--- config.mk ---
export PLATFORM = ihp-sg13g2
export DESIGN_NAME = led_mode_ctrl_flat
export DESIGN_NICKNAME = d
export VERILOG_FILES = /design/src/rtl/led_mode_ctrl_if.sv /design/src/rtl/led_mode_ctrl.sv /design/src/flat_wrapper.sv
export SDC_FILE = /design/constraint.sdc
export NUM_CORES = 1
export LEC_CHECK = 0
export BUFFER_PORTS_ARGS = -buffer_cell sg13g2_buf_2
export CORE_AREA = 18 18 81 84
export CTS_BUF_LIST = sg13g2_buf_4 sg13g2_buf_8
export DETAILED_ROUTE_END_ITERATION = 8
export DIE_AREA = 0 0 99 102
export GPL_TIMING_DRIVEN = 0
export HOLD_SLACK_MARGIN = 0.15
export PLACE_DENSITY = 0.72
export SKIP_CTS_REPAIR_TIMING = 1
export SLEW_MARGIN = 5
export SYNTH_ARGS = -nofsm -noshare
export SYNTH_HDL_FRONTEND = slang
export SYNTH_SLANG_ARGS = --single-unit
--- constraint.sdc ---
create_clock -name i_clk -period 1.6 [get_ports i_clk]
set_input_delay 0.32 -clock i_clk [delete_from_list [all_inputs] [get_ports i_clk]]
set_output_delay 0.32 -clock i_clk [all_outputs]
set_load 0.03 [all_outputs]
--- src/rtl/led_mode_ctrl_if.sv ---
// LED mode controller bus: board switch/button byte in, LED/status byte out.
interface led_mode_ctrl_if;
    logic [7:0] i_DATA;
    logic [7:0] o_DATA;

    modport master (output i_DATA, input o_DATA);
    modport slave  (input i_DATA, output o_DATA);
endinterface

--- src/rtl/led_mode_ctrl.sv ---
// LED mode controller: OFF / steady ON / BLINK sequencing from a toggle
// button and mode switch, with a run-time programmable blink half-period.
module led_mode_ctrl #(
    parameter int CLK_DIV = 4,   // clock cycles per blink tick (>=1)
    parameter int CNT_W   = 16   // must hold 15*CLK_DIV
) (
    input  logic              i_clk,
    input  logic              i_rst_n,
    led_mode_ctrl_if.slave    bus
);

    // One-hot state; the 2-bit external code is decoded separately.
    localparam logic [3:0] S_OFF = 4'b0001;
    localparam logic [3:0] S_ON  = 4'b0010;
    localparam logic [3:0] S_BH  = 4'b0100;
    localparam logic [3:0] S_BL  = 4'b1000;

    logic [3:0]       state_q, state_d;
    logic [CNT_W-1:0] cnt_q, cnt_d;
    logic             t_d_q, t_d_d;

    logic             btn, mode, tog;
    logic [3:0]       hp;
    logic [CNT_W-1:0] hp_eff, lim_m1;
    logic             unused_bits;

    assign btn         = bus.i_DATA[0];
    assign mode        = bus.i_DATA[1];
    assign hp          = bus.i_DATA[7:4];
    assign unused_bits = ^bus.i_DATA[3:2];

    // Rising-edge detect on the button and the live half-period limit.
    always_comb begin
        t_d_d  = btn;
        tog    = btn & ~t_d_q;
        hp_eff = (hp == 4'd0) ? CNT_W'(1) : CNT_W'(hp);
        lim_m1 = hp_eff * CNT_W'(CLK_DIV) - CNT_W'(1);
    end

    // Next-state and phase counter; priority is tog > mode > timer.
    always_comb begin
        state_d = state_q;
        cnt_d   = cnt_q;
        unique case (state_q)
            S_OFF: begin
                cnt_d = '0;
                if (tog) state_d = mode ? S_BH : S_ON;
            end
            S_ON: begin
                cnt_d = '0;
                if (tog)       state_d = S_OFF;
                else if (mode) state_d = S_BH;
            end
            S_BH, S_BL: begin
                if (tog) begin
                    state_d = S_OFF;
                    cnt_d   = '0;
                end else if (!mode) begin
                    state_d = S_ON;
                    cnt_d   = '0;
                end else if (cnt_q >= lim_m1) begin
                    // >= so a lowered half-period ends the phase at once
                    state_d = (state_q == S_BH) ? S_BL : S_BH;
                    cnt_d   = '0;
                end else begin
                    cnt_d = cnt_q + CNT_W'(1);
                end
            end
            default: begin
                state_d = S_OFF;
                cnt_d   = '0;
            end
        endcase
    end

    // State, counter and button history; history tracks the button in reset
    // so a button held across reset release does not toggle.
    always_ff @(posedge i_clk) begin
        if (!i_rst_n) begin
            state_q <= S_OFF;
            cnt_q   <= '0;
            t_d_q   <= btn;
        end else begin
            state_q <= state_d;
            cnt_q   <= cnt_d;
            t_d_q   <= t_d_d;
        end
    end

    // Moore output decode from the state register only.
    assign bus.o_DATA = {4'b0000,
                         state_q[2] | state_q[3],   // code[1]
                         state_q[1] | state_q[3],   // code[0]
                         ~state_q[0],               // enabled
                         state_q[1] | state_q[2]};  // LED

endmodule

--- src/flat_wrapper.sv ---
// flat-port wrapper written by rule: the top's interface ports become plain ports
module led_mode_ctrl_flat 
#(
    parameter int CLK_DIV = 4,                                       
    parameter int CNT_W   = 16                          
)
  (i_clk, i_rst_n, bus_i_DATA, bus_o_DATA);
  led_mode_ctrl_if bus_i ();
  input  logic i_clk;
  input  logic i_rst_n;
  input wire logic [$bits(bus_i.i_DATA)-1:0] bus_i_DATA;
  output wire logic [$bits(bus_i.o_DATA)-1:0] bus_o_DATA;
  assign bus_i.i_DATA = bus_i_DATA;
  assign bus_o_DATA = bus_i.o_DATA;
  led_mode_ctrl #(.CLK_DIV(CLK_DIV), .CNT_W(CNT_W)) u_core (.i_clk(i_clk), .i_rst_n(i_rst_n), .bus(bus_i));
endmodule
# ---- Word-level counts from Yosys, hierarchy flattened
# Index checks and enable logic that the tools add are counted.
dict set report word_totals {
  ff_bits 21
  input_bits 10
  output_inout_bits 8
  wordCells 36
}
dict set report op_classes {
  n_addsub 2
  order_cmp 1
  n_eq_ne 7
  mux 10
  bitwise_logic 9
  n_reduce_logical 4
}
# cell n
set op_table {}
lappend op_table {{4-bit 2-to-1 mux} 8}
lappend op_table {{16-bit by 1-bit adder with 16-bit output (second input constant)} 1}
lappend op_table {{16-bit greater-or-equal comparator} 1}
lappend op_table {{16-bit by 1-bit subtractor with 16-bit output (second input constant)} 1}
lappend op_table {{4-bit case mux with 3 select lines} 1}
lappend op_table {{1-bit NOT} 5}
lappend op_table {{5-bit OR reduction} 1}
lappend op_table {{4-bit by 1-bit equality test with 1-bit output (second input constant)} 1}
lappend op_table {{4-bit by 2-bit equality test with 1-bit output (second input constant)} 1}
lappend op_table {{4-bit by 3-bit equality test with 1-bit output (second input constant)} 1}
lappend op_table {{4-bit equality test (second input constant)} 1}
lappend op_table {{4-bit logical NOT} 1}
lappend op_table {{4-bit by 2-bit inequality test with 1-bit output (second input constant)} 1}
lappend op_table {{3-bit 2-to-1 mux} 1}
lappend op_table {{3-bit by 2-bit inequality test with 1-bit output (second input constant)} 1}
lappend op_table {{1-bit bitwise OR} 3}
lappend op_table {{3-bit AND reduction} 1}
lappend op_table {{2-bit by 1-bit inequality test with 1-bit output (second input constant)} 1}
lappend op_table {{2-bit OR reduction} 1}
lappend op_table {{1-bit bitwise AND} 1}

# ---- Longest topological paths before layout
# Gate-level depths: netlist of the first run.
dict set report logic_depth {
  depth_word 8
  ltp_mapped 6
}

# ---- Worst setup path after synthesis of the first run
# Ideal clock, no wire load.
dict set report synth_timing {
  path_kind {in2reg}
  start {in bus_i_DATA[6]}
  end {reg u_core.state_q[1]}
  t_arrival_ps 1077
  required_time_ps 1478
  path_slack_ps 401
  path_stages 6
  cell_sequence {or3_1 -> o21ai_1 -> xnor2_1 -> nand3b_1 -> a21oi_1 -> mux2_1}
}
dict set report synth_via {
  elab_chain_len 6
}
# element line
set synth_lines {}
lappend synth_lines {{start: declaration} flat_wrapper.sv:11} ;# input wire logic [$bits(bus_i.i_DATA)-1:0] bus_i_DATA;
lappend synth_lines {{4-bit logical NOT} led_mode_ctrl.sv:36} ;# hp_eff = (hp == 4'd0) ? CNT_W'(1) : CNT_W'(hp);
lappend synth_lines {{4-bit 2-to-1 mux *} led_mode_ctrl.sv:36}
lappend synth_lines {{16-bit by 1-bit subtractor with 16-bit output *} led_mode_ctrl.sv:37} ;# lim_m1 = hp_eff * CNT_W'(CLK_DIV) - CNT_W'(1);
lappend synth_lines {{16-bit greater-or-equal comparator *} led_mode_ctrl.sv:61} ;# end else if (cnt_q >= lim_m1) begin
lappend synth_lines {{4-bit by 2-bit inequality test with 1-bit output (no source line) *} -}
lappend synth_lines {{3-bit AND reduction (no source line) *} -}
lappend synth_lines {{end signal: assignment} led_mode_ctrl.sv:84} ;# state_q <= state_d;
lappend synth_lines {{end: declaration} led_mode_ctrl.sv:18} ;# logic [3:0] state_q, state_d;
# Every way passes the cells marked *; elsewhere a longest branch is shown, timed or not.
# A chain may end at the register's enable or synchronous reset.

# ---- Worst setup path in the final report of the first run
dict set report layout_timing {
  start {reg u_core.cnt_q[8]}
  end {reg u_core.cnt_q[0]}
}
dict set report layout_via {
  elab_chain_len 2
}
# element line
set layout_lines {}
lappend layout_lines {{start: declaration} led_mode_ctrl.sv:19} ;# logic [CNT_W-1:0] cnt_q, cnt_d;
lappend layout_lines {{start signal: assignment} led_mode_ctrl.sv:85} ;# cnt_q <= cnt_d;
lappend layout_lines {{16-bit greater-or-equal comparator} led_mode_ctrl.sv:61}
lappend layout_lines {{5-bit OR reduction (no source line)} -}
# Every way passes these cells.

==> summary.txt, run 1 <==
Outcome
  • Run status: finished, final reports clean

Routing
  • Violation count after the first detailed-routing iteration: 48
  • DR vias/cell: 4.76
  • Routed via count: 771
  • Sum of routed wire length over all layers: 2.64 mm
  • Sum of Metal4 wire segment lengths after detailed routing: 103 µm
  • WL Metal3: 919 µm
  • DRT Metal2 WL: 1.61 mm
  • Post-DR wirelength/cell: 16.3 µm
  • Detailed-route DRC error count: 0
  • Number of detailed-route iterations in the first pass: 4
  • Number of nets with antenna violations after routing: 0

Global route
  • Total grt overflow: 0
  • First-pass GRT wire length: 4.39 mm
  • Global router's overall resource usage: 0.0410
  • Number of antenna violations at the first check in global routing: 0
  • Vias in the first global route: 756
  • Maximum number of pins on one net before global-route repair: 7

Floorplanning
  • Tapcells: 0
  • Chip height: 102 µm
  • Die W: 99 µm
  • Std-Cell Rows: 17
  • Initial cell density of the core: 0.469
  • Core region area: 0.00401 mm²
  • Io pins: 18
  • Die footprint: 0.0101 mm²

Worst setup path
  • Worst EP required: 1.65 ns
  • Ordered list of cells on the worst path: nor4_2, nand3b_1, nor4_2, and4_1, nand3_1, nor2_1
  • FF-to-FF End: u_core.cnt_q[0]$_SDFF_PP0_
  • Worst setup path category: reg -> reg
  • Crit path launch type: flop
  • Crit-path max FO: 6
  • Endpoint type of the worst setup path: flop
  • Register-to-register setup slack: 0.34 ns
  • Arr. time, crit path: 1.31 ns
  • Slowest cell on the critical path: sg13g2_nand3_1
  • Register-to-Register Path Depth: 6
  • Worst flop-to-flop path startpoint: u_core.cnt_q[8]$_SDFF_PP0_
  • Launching element of the worst setup path: u_core.cnt_q[8]$_SDFF_PP0_
  • Slowest cell delay on critical path: 0.24 ns
  • Critical path capture point: u_core.cnt_q[0]$_SDFF_PP0_
  • Most repeated library cell on the critical path: sg13g2_nor4_2

Clock tree
  • Number of buffers between clock root and the deepest sink: 2
  • Root buffer cell: sg13g2_buf_4
  • Num Clock Sinks: 21
  • TritonCTS buffer count: 5
  • H-tree depth: 2
  • CTS tree: built
  • Clock transition at path regs: 0.04 ns
  • Clock network latency to the later pin of the worst-skew pair: 0.18 ns

Placed design
  • Worst setup slack before clock tree synthesis: 0.172 ns
  • Placed wire-length estimate: 2.15 mm
  • Number of buffers added on ports: 11
  • Number of cells after detailed placement: 154
  • Routability Congestion: 0.438

Power
  • Power density cells: 446 mW/mm²
  • Maximum VDD drop: 3860 µV
  • Overall power of the completed layout: 0.00103 W
  • Leakage: 115 nW

Finish
  • # fillers: 227
  • Fraction of final layout cells sized beyond drive strength 1: 0.111
  • Top library cells by usage in the layout, fill and taps aside: sg13g2_dfrbpq_1, sg13g2_tiehi, sg13g2_nor2_1
  • Post-layout nets: 171
  • Area added between synthesis and finish: 22.8%
  • Non-filler instance count after layout: 162
  • Utilization after layout: 0.576
  • Number of antenna cells inserted: 0

STA
  • Endpoints failing hold: 0
  • Slew at the pin closest to its max-slew limit: 0.245 ns
  • Layout Skew: 0.00110 ns
  • Min setup slack post-route: 0.342 ns
  • Time the final worst path needs with I/O delays and setup: 1.26 ns
  • Period utilisation layout: 0.787
  • Setup Total Neg Slack: 0 ns
  • Fmax: 795 MHz
  • Slew Limit Headroom: 0.902
  • RSZ-0062 raised after global routing: false
  • Endpoints failing setup: 0
  • Pins over their fanout limit: 0
  • Max-slew violation count: 0

Logic synthesis
  • Post-Syn Area: 0.00188 mm²
  • Number of distinct library cells after synthesis: 25
  • Avg Synthesized Cell Area: 17.1 µm²
  • Post-synthesis sequential area ratio: 0.547
  • YS warnings: 1
  • Number of synthesized register bits: 21
  • Synthesized instance count: 110

Flow run
  • Number of max-capacitance violations reported: 0

Min path
  • Worst hold path class: in -> reg
  • Min-delay src: bus_i_DATA[0]
[per-layer routing]
layer,vias to the layer above,part of all wire,global-route usage
Metal5,-,0,0
Metal2,304,0.61,0.118
Metal4,0,0.039,0
Metal1,448,-,-
Metal3,19,0.35,0.0531
[critical path: cells and delay by family (launching register included)]
family | cells | cell delay, ns
flops | 1 | 0.18
simple gates | 6 | 0.95
[worst min path at each step]
stage / to / depth (start not counted)
5_1_grt: u_core.t_d_q$_DFF_P_ / 1
4_1_cts: u_core.t_d_q$_DFF_P_ / 1
2_1_floorplan: u_core.cnt_q[0]$_SDFF_PP0_ / 1
3_3_place_gp: u_core.cnt_q[0]$_SDFF_PP0_ / 1
6_report: u_core.t_d_q$_DFF_P_ / 1
3_5_place_dp: u_core.cnt_q[0]$_SDFF_PP0_ / 1
[registers in the layout, indices dropped and copies added (netlist names)]
name,count
u_core.state_q,4
u_core.cnt_q,16
u_core.t_d_q,1
[stage by stage]
stage                     hold slack (ns)  cell area, µm²
after global placement              0.277            2220
final                               0.225            2310
after global routing                0.207            2310
after detailed placement            0.292            2220
after CTS                           0.216            2310
after floorplan                     0.267            2120
[cells in the mapped netlist]
| master | count | area, µm² |
|---|---|---|
| sg13g2_and2_1 | 2 | 18.1 |
| sg13g2_nor2_1 | 15 | 109 |
| sg13g2_o21ai_1 | 7 | 63.5 |
| sg13g2_nand3_1 | 4 | 36.3 |
| sg13g2_a221oi_1 | 2 | 29.0 |
| sg13g2_nand2b_1 | 1 | 9.07 |
| sg13g2_a22oi_1 | 2 | 21.7 |
| sg13g2_nor4_1 | 1 | 10.9 |
| sg13g2_nand3b_1 | 2 | 25.4 |
| sg13g2_xor2_1 | 2 | 29.0 |
| sg13g2_or3_1 | 1 | 12.7 |
| sg13g2_buf_1 | 4 | 29.0 |
| sg13g2_dfrbpq_1 | 21 | 1030 |
| sg13g2_tielo | 1 | 7.26 |
| sg13g2_nor2b_1 | 1 | 9.07 |
| sg13g2_and4_1 | 2 | 29.0 |
| sg13g2_nand2_1 | 7 | 50.8 |
| sg13g2_nor3_1 | 4 | 36.3 |
| sg13g2_mux2_1 | 3 | 54.4 |
| sg13g2_a21oi_1 | 3 | 27.2 |
| sg13g2_xnor2_1 | 6 | 87.1 |
| sg13g2_nor4_2 | 2 | 43.5 |
| sg13g2_tiehi | 1 | 7.26 |
| sg13g2_or2_1 | 5 | 45.4 |
| sg13g2_inv_1 | 11 | 59.9 |
[kinds of logic after synthesis]
logic type,synth area share
AOI/OAI and AO/OA,0.0753
muxes,0.0290
DFF,0.547
xor gates and xnor gates,0.0618
buffers and inverters,0.0473
other,0.00772
and+or+nand+nor,0.232
[power breakdown]
part / switching [W] / internal [W]
Clock: 0.000112 / 0.000121
Sequential: 0.00000608 / 0.000716
Combinational: 0.0000473 / 0.0000271
[cell type report]
type	count	area, µm²	share of cell area
Sequential cell	21	1030	0.446
Multi-Input combinational cell	72	748	0.324
Tie cell	35	254	0.110
Timing Repair Buffer	11	99.8	0.0432
Clock buffer	5	72.6	0.0314
Inverter	11	59.9	0.0259
Buffer	4	29.0	0.0126
Clock inverter	3	16.3	0.00708
Note: power is estimated with default switching activity, not from simulation.
==> inputs of run 2 (changes only) <==
==> constraint.sdc (replaced) <==
create_clock -name i_clk -period 1.2 [get_ports i_clk]
set_input_delay 0.24 -clock i_clk [delete_from_list [all_inputs] [get_ports i_clk]]
set_output_delay 0.24 -clock i_clk [all_outputs]
set_load 0.03 [all_outputs]
==> run 2 against run 1 <==
Net effect: flip-flop and latch count is the same; combinational power grew 36%; clock power grew 33%; non-clock buffer count grew 2; sequential share of layout area shrank 0.54 points; via count grew 1.8%; count of clock-buffer cells in the layout is the same; register-to-register slack lost 0.27 ns; first-iteration DRC count shrank 6.3%; core utilization grew 0.81 points.
==> summary.txt, run 2 (synthesis gave the netlist of run 1 again) <==
Outcome
  • Run status: finished, final reports clean

Worst setup path
  • Register-to-Register Path Depth: 6
  • Top cell family by delay on the critical path: simple AND/OR/NAND/NOR gates
  • Register-to-register setup slack: 0.07 ns
  • Crit path launch type: primary input
  • Endpoint type of the worst setup path: flop
  • Combined buffer and inverter count along the critical path: 1
  • FF-to-FF End: u_core.state_q[1]$_SDFFE_PN0P_
  • Worst setup path category: in -> reg
  • Arr. time, crit path: 1.23 ns
  • Worst flop-to-flop path startpoint: u_core.cnt_q[0]$_SDFF_PP0_
  • Crit-path max FO: 6
  • Ordered list of cells on the worst path: buf_2, or3_1, o21ai_1, xnor2_1, nand3b_1, a21oi_1, mux2_1
  • Slowest cell delay on critical path: 0.18 ns
  • Worst EP required: 1.27 ns
  • Slowest cell on the critical path: sg13g2_or3_1

STA
  • Slew Limit Headroom: 0.938
  • RSZ-0062 raised after global routing: false
  • Time the final worst path needs with I/O delays and setup: 1.16 ns
  • Pins over their fanout limit: 0
  • Max-slew violation count: 0
  • Endpoints failing setup: 0
  • Layout Skew: 0.000880 ns
  • Endpoints failing hold: 0
  • Slew at the pin closest to its max-slew limit: 0.155 ns
  • Period utilisation layout: 0.964
  • Fmax: 864 MHz

Routing
  • Routed via count: 785
  • Post-DR wirelength/cell: 16.1 µm
  • Detailed-route DRC error count: 0
  • Number of detailed-route iterations in the first pass: 4
  • Violation count after the first detailed-routing iteration: 45
  • Sum of routed wire length over all layers: 2.65 mm
  • Number of nets with antenna violations after routing: 0
  • DR vias/cell: 4.79

Power
  • Leakage: 113 nW
  • Maximum VDD drop: 5430 µV
  • Power density cells: 587 mW/mm²

Finish
  • Most flops, register: u_core.cnt_q
  • Utilization after layout: 0.584
  • Non-filler instance count after layout: 164
  • Area added between synthesis and finish: 24.5%
  • Top library cells by usage in the layout, fill and taps aside: sg13g2_tiehi, sg13g2_dfrbpq_1, sg13g2_nor2_1
  • Regs by FF count: u_core.cnt_q (16), u_core.state_q (4), u_core.t_d_q (1)
  • Post-layout nets: 173
  • Commonest non-fill, non-tap cell in the layout: sg13g2_tiehi
  • Flip-flop count of the largest register, all copies and words added: 16
  • Fraction of final layout cells sized beyond drive strength 1: 0.122
  • # fillers: 226
  • Number of antenna cells inserted: 0

Min path
  • Hold-critical path depth: 2
  • Worst min-delay path endpoint: u_core.state_q[0]$_SDFFE_PN1P_
  • Min-delay src: i_rst_n
  • Worst hold path class: in -> reg

Floorplanning
  • Die W: 99 µm
  • Core region area: 0.00401 mm²
  • Io pins: 18
  • Initial cell density of the core: 0.469
  • Tapcells: 0
  • Chip height: 102 µm
  • Die footprint: 0.0101 mm²
  • Std-Cell Rows: 17

Clock tree
  • Num Clock Sinks: 21
  • TritonCTS buffer count: 5
  • CTS tree: built
  • Number of buffers between clock root and the deepest sink: 2
  • Clock transition at path regs: 0.04 ns
  • H-tree depth: 2
  • Clock network latency to the later pin of the worst-skew pair: 0.18 ns
  • Root buffer cell: sg13g2_buf_4

Global route
  • Number of antenna violations at the first check in global routing: 0
  • Total grt overflow: 0
  • Global router's overall resource usage: 0.0410
  • First-pass GRT wire length: 4.39 mm
  • Vias in the first global route: 756
  • Maximum number of pins on one net before global-route repair: 7

Placed design
  • Routability Congestion: 0.438
  • Placed wire-length estimate: 2.15 mm
  • Number of cells after detailed placement: 154
  • Number of buffers added on ports: 11

Flow run
  • Number of max-capacitance violations reported: 0
-- run 2: changes by cell type in the layout (fill, tap and decap cells not counted), sizes merged --
cell and delta:
buf +1, dlygate4sd3 +1
-- run 2: worst max-delay path by stage --
stage,startpoint,to,slack (ns),cells after the start
floorplan,bus_i_DATA[6],u_core.state_q[1]$_SDFFE_PN0P_,0.08,6
global placement,bus_i_DATA[5],u_core.state_q[1]$_SDFFE_PN0P_,-0.07,7
detailed placement,bus_i_DATA[5],u_core.state_q[1]$_SDFFE_PN0P_,-0.15,7
CTS,u_core.cnt_q[8]$_SDFF_PP0_,u_core.cnt_q[0]$_SDFF_PP0_,-0.11,6
global route,u_core.cnt_q[3]$_SDFF_PP0_,u_core.state_q[1]$_SDFFE_PN0P_,0.005,6
finish,bus_i_DATA[5],u_core.state_q[1]$_SDFFE_PN0P_,0.04,7
-- run 2: per-stage QoR --
step | setup WS, ns | hold slack (ns) | setup TNS [ns] | instance area (µm²) | power [W]
2_1_floorplan | 0.0814 | 0.267 | 0 | 2120 | 0.00104
3_3_place_gp | -0.0708 | 0.277 | -0.422 | 2220 | 0.00107
3_5_place_dp | -0.148 | 0.292 | -0.990 | 2220 | 0.00107
4_1_cts | -0.105 | 0.136 | -0.551 | 2310 | 0.00138
5_1_grt | 0.00466 | 0.201 | 0 | 2340 | 0.00143
6_report | 0.0427 | 0.210 | 0 | 2340 | 0.00137
-- run 2: cell type report --
cell class	count	area, µm²	share of cell area
tie	35	254	0.109
sequential	21	1030	0.440
clock inverter	3	16.3	0.00698
multi-input combinational	72	748	0.319
inverter	11	59.9	0.0256
buffer	4	29.0	0.0124
timing repair buffer	13	131	0.0558
clock buffer	5	72.6	0.0310
-- run 2: routing by layer --
layer	GRT usage	wire length (µm)	vias up
Metal2	0.118	1610	306
Metal4	0	120	0
Metal5	0	0	-
Metal1	-	-	453
Metal3	0.0531	919	26
-- run 2: power by group --
group / total (W) / internal [W] / switching (W)
sequential: 0.000963 / 0.000955 / 0.00000800
combinational: 0.000101 / 0.0000379 / 0.0000632
clock: 0.000311 / 0.000161 / 0.000150
total: 0.00137 / 0.00115 / 0.000221
==> inputs of run 3 (changes only) <==
--- a/config.mk
+++ b/config.mk
@@ -5,6 +5,7 @@
 export SDC_FILE = /design/constraint.sdc
 export NUM_CORES = 1
 export LEC_CHECK = 0
+export ABC_AREA = 1
 export BUFFER_PORTS_ARGS = -buffer_cell sg13g2_buf_2
 export CORE_AREA = 18 18 81 84
 export CTS_BUF_LIST = sg13g2_buf_4 sg13g2_buf_8
@@ -13,6 +14,7 @@
 export GPL_TIMING_DRIVEN = 0
 export HOLD_SLACK_MARGIN = 0.15
 export PLACE_DENSITY = 0.72
+export SETUP_SLACK_MARGIN = 0.2
 export SKIP_CTS_REPAIR_TIMING = 1
 export SLEW_MARGIN = 5
 export SYNTH_ARGS = -nofsm -noshare
==> run 3 against run 2 <==
Net effect: wire length increased by 3.4%; die area is the same; clock power is 2% higher; largest cell class unchanged; combinational power increased to 4.6 times the previous value; register-to-register slack improved by 0.03 ns; synthesized cell count increased by 13%; cell count grew 11%.
==> summary.txt, run 3 <==
Logic synthesis
  • Synthesized instance count: 124
  • YS warnings: 1
  • Most common cell in the synthesized netlist: sg13g2_dfrbpq_1
  • Post-synthesis sequential area ratio: 0.547
  • Number of synthesized register bits: 21
  • Primary FF master, synth: sg13g2_dfrbpq_1
  • Main area contributors after synthesis: sg13g2_dfrbpq_1, sg13g2_nand2_1, sg13g2_nor2_1
  • Post-Syn Area: 0.00188 mm²
  • Avg Synthesized Cell Area: 15.2 µm²
  • Number of distinct library cells after synthesis: 25
  • Top cell type by total area after synthesis: sg13g2_dfrbpq_1
  • Most frequent cells after synthesis: sg13g2_dfrbpq_1, sg13g2_nand2_1, sg13g2_nor2_1
  • Yosys top cell area share: 0.547

Placed design
  • Number of cells after detailed placement: 168
  • Placed cell area: 0.00223 mm²
  • Number of buffers added on ports: 11
  • Placed wire-length estimate: 2.06 mm
  • Routability Congestion: 0.436
  • Worst setup slack before clock tree synthesis: -0.165 ns

Finish
  • # fillers: 225
  • Flip-flop count of the largest register, all copies and words added: 16
  • Number of antenna cells inserted: 0
  • Post-layout nets: 191
  • Total area of sequential cells: 0.00103 mm²
  • Area of combinational cells with multiple inputs: 782 µm²
  • Most flops, register: u_core.cnt_q
  • Regs by FF count: u_core.cnt_q (16), u_core.state_q (4), u_core.t_d_q (1)
  • Commonest non-fill, non-tap cell in the layout: sg13g2_tiehi
  • Final standard cell area without fillers: 0.00247 mm²
  • Non-filler instance count after layout: 182
  • Area added between synthesis and finish: 31.2%
  • Top library cells by usage in the layout, fill and taps aside: sg13g2_tiehi, sg13g2_nand2_1, sg13g2_dfrbpq_1
  • Fraction of final layout cells sized beyond drive strength 1: 0.269

Clock tree
  • Root buffer cell: sg13g2_buf_4
  • Num Clock Sinks: 21
  • Number of buffers between clock root and the deepest sink: 2
  • TritonCTS buffer count: 5
  • CTS tree: built
  • Clock network latency to the later pin of the worst-skew pair: 0.19 ns
  • H-tree depth: 2
  • Clock transition at path regs: 0.04 ns

Floorplanning
  • Tapcells: 0
  • Std-Cell Rows: 17
  • Die footprint: 0.0101 mm²
  • Initial cell density of the core: 0.469
  • Core region area: 0.00401 mm²
  • Io pins: 18
  • Chip height: 102 µm
  • Die W: 99 µm

Routing
  • DR vias/cell: 4.59
  • Number of detailed-route iterations in the first pass: 4
  • Sum of routed wire length over all layers: 2.74 mm
  • Routed via count: 835
  • Number of nets with antenna violations after routing: 0
  • Detailed-route DRC error count: 0
  • Post-DR wirelength/cell: 15.0 µm
  • Violation count after the first detailed-routing iteration: 58

STA
  • Layout Skew: 0.00534 ns
  • Slew at the pin closest to its max-slew limit: 0.187 ns
  • Endpoints failing setup: 0
  • Fmax: 913 MHz
  • Slew Limit Headroom: 0.926
  • Min setup slack post-route: 0.105 ns
  • Pins over their fanout limit: 0
  • Time the final worst path needs with I/O delays and setup: 1.10 ns
  • Max-slew violation count: 0
  • Endpoints failing hold: 0
  • Period utilisation layout: 0.913
  • RSZ-0062 raised after global routing: true

Worst setup path
  • Worst EP required: 1.27 ns
  • Most repeated library cell on the critical path: sg13g2_nand2_2
  • Slowest cell delay on critical path: 0.20 ns
  • Ordered list of cells on the worst path: nand2_2, nor2_2, and2_2, nor2_2, a21oi_2, nand3_1, nand2_2, nand2_2, nand2_1, nor2b_2
  • Crit-path max FO: 4
  • Slowest cell on the critical path: sg13g2_dfrbpq_2
  • Worst setup path category: reg -> reg
  • Arr. time, crit path: 1.17 ns
  • Crit path launch type: flop
  • Endpoint type of the worst setup path: flop

Flow run
  • Number of max-capacitance violations reported: 0

Global route
  • First-pass GRT wire length: 4.27 mm
  • Maximum number of pins on one net before global-route repair: 7
  • Global router's overall resource usage: 0.0403
  • Number of antenna violations at the first check in global routing: 0
  • Total grt overflow: 0
  • Vias in the first global route: 780

Min path
  • Worst hold path class: in -> reg

Power
  • Power density cells: 740 mW/mm²
  • Maximum VDD drop: 7620 µV
  • Leakage: 106 nW

Outcome
  • Run status: finished, final reports clean
## run 3: cell types whose count changed after synthesis, sizes merged, moves of 3 or more
cell / previous run / this run
nand2: 7 / 21
nor2b: 1 / 8
inv: 11 / 17
o21ai: 7 / 2
xnor2: 6 / 1
nand3: 4 / 8
or2: 5 / 1
a21oi: 3 / 6
mux2: 3 / 0
nand4: 0 / 3
## run 3: kinds of logic after synthesis
kind of cell | synth area share
AND/OR/NAND/NOR | 0.328
flip-flops | 0.547
buffers and inverters | 0.0714
AO/OA/AOI/OAI | 0.0386
other | 0.00771
XOR/XNOR | 0.00771
## run 3: area by class of cell
class | instances | area share
multi-input cells | 80 | 0.317
clock buffers | 5 | 0.0294
flip-flops and latches | 21 | 0.419
clock inverters | 3 | 0.00661
inverters | 17 | 0.0492
tie cells | 35 | 0.103
plain buffers | 4 | 0.0118
repair buffers | 17 | 0.0647
## run 3: where the power goes
group          internal, W  switching, W  total (W)
combinational     0.000187      0.000276   0.000463
sequential         0.00102     0.0000313    0.00105
clock             0.000161      0.000155   0.000316
## run 3: metal layers
metal	wire [µm]	share of wire	track usage	vias to the layer above
Metal1	-	-	-	487
Metal4	72	0.026	0	0
Metal2	1700	0.62	0.115	334
Metal3	962	0.35	0.0524	14
Metal5	0	0	0	-
## run 3: metrics by stage
stage | power, W | util | setup TNS [ns] | hold WS, ns
final | 0.00183 | 0.616 | 0 | 0.228
after global routing | 0.00193 | 0.616 | 0 | 0.216
after CTS | 0.00178 | 0.579 | -0.0270 | 0.131
after detailed placement | 0.00146 | 0.557 | -1.10 | 0.272
after global placement | 0.00145 | 0.557 | -0.876 | 0.268
after floorplan | 0.00135 | - | 0 | 0.259
## run 3: critical path, delay by kind of cell, from the launching register on
| family | cells | cell delay [ns] |
|---|---|---|
| AO/OA/AOI/OAI | 1 | 0.06 |
| AND/OR/NAND/NOR | 9 | 0.74 |
| flip-flops | 1 | 0.20 |
## run 3: final timing paths
path | startpoint | endpoint | slack [ns] | cells past startpoint
setup / recovery | u_core.cnt_q[0]$_SDFF_PP0_ | u_core.state_q[3]$_SDFFE_PN0P_ | 0.10 | 10
hold / removal | i_rst_n | u_core.state_q[1]$_SDFFE_PN0P_ | 0.23 | 3
setup reg to reg | u_core.cnt_q[0]$_SDFF_PP0_ | u_core.state_q[3]$_SDFFE_PN0P_ | 0.10 | 10
hold reg to reg | u_core.cnt_q[0]$_SDFF_PP0_ | u_core.cnt_q[0]$_SDFF_PP0_ | 0.34 | 2
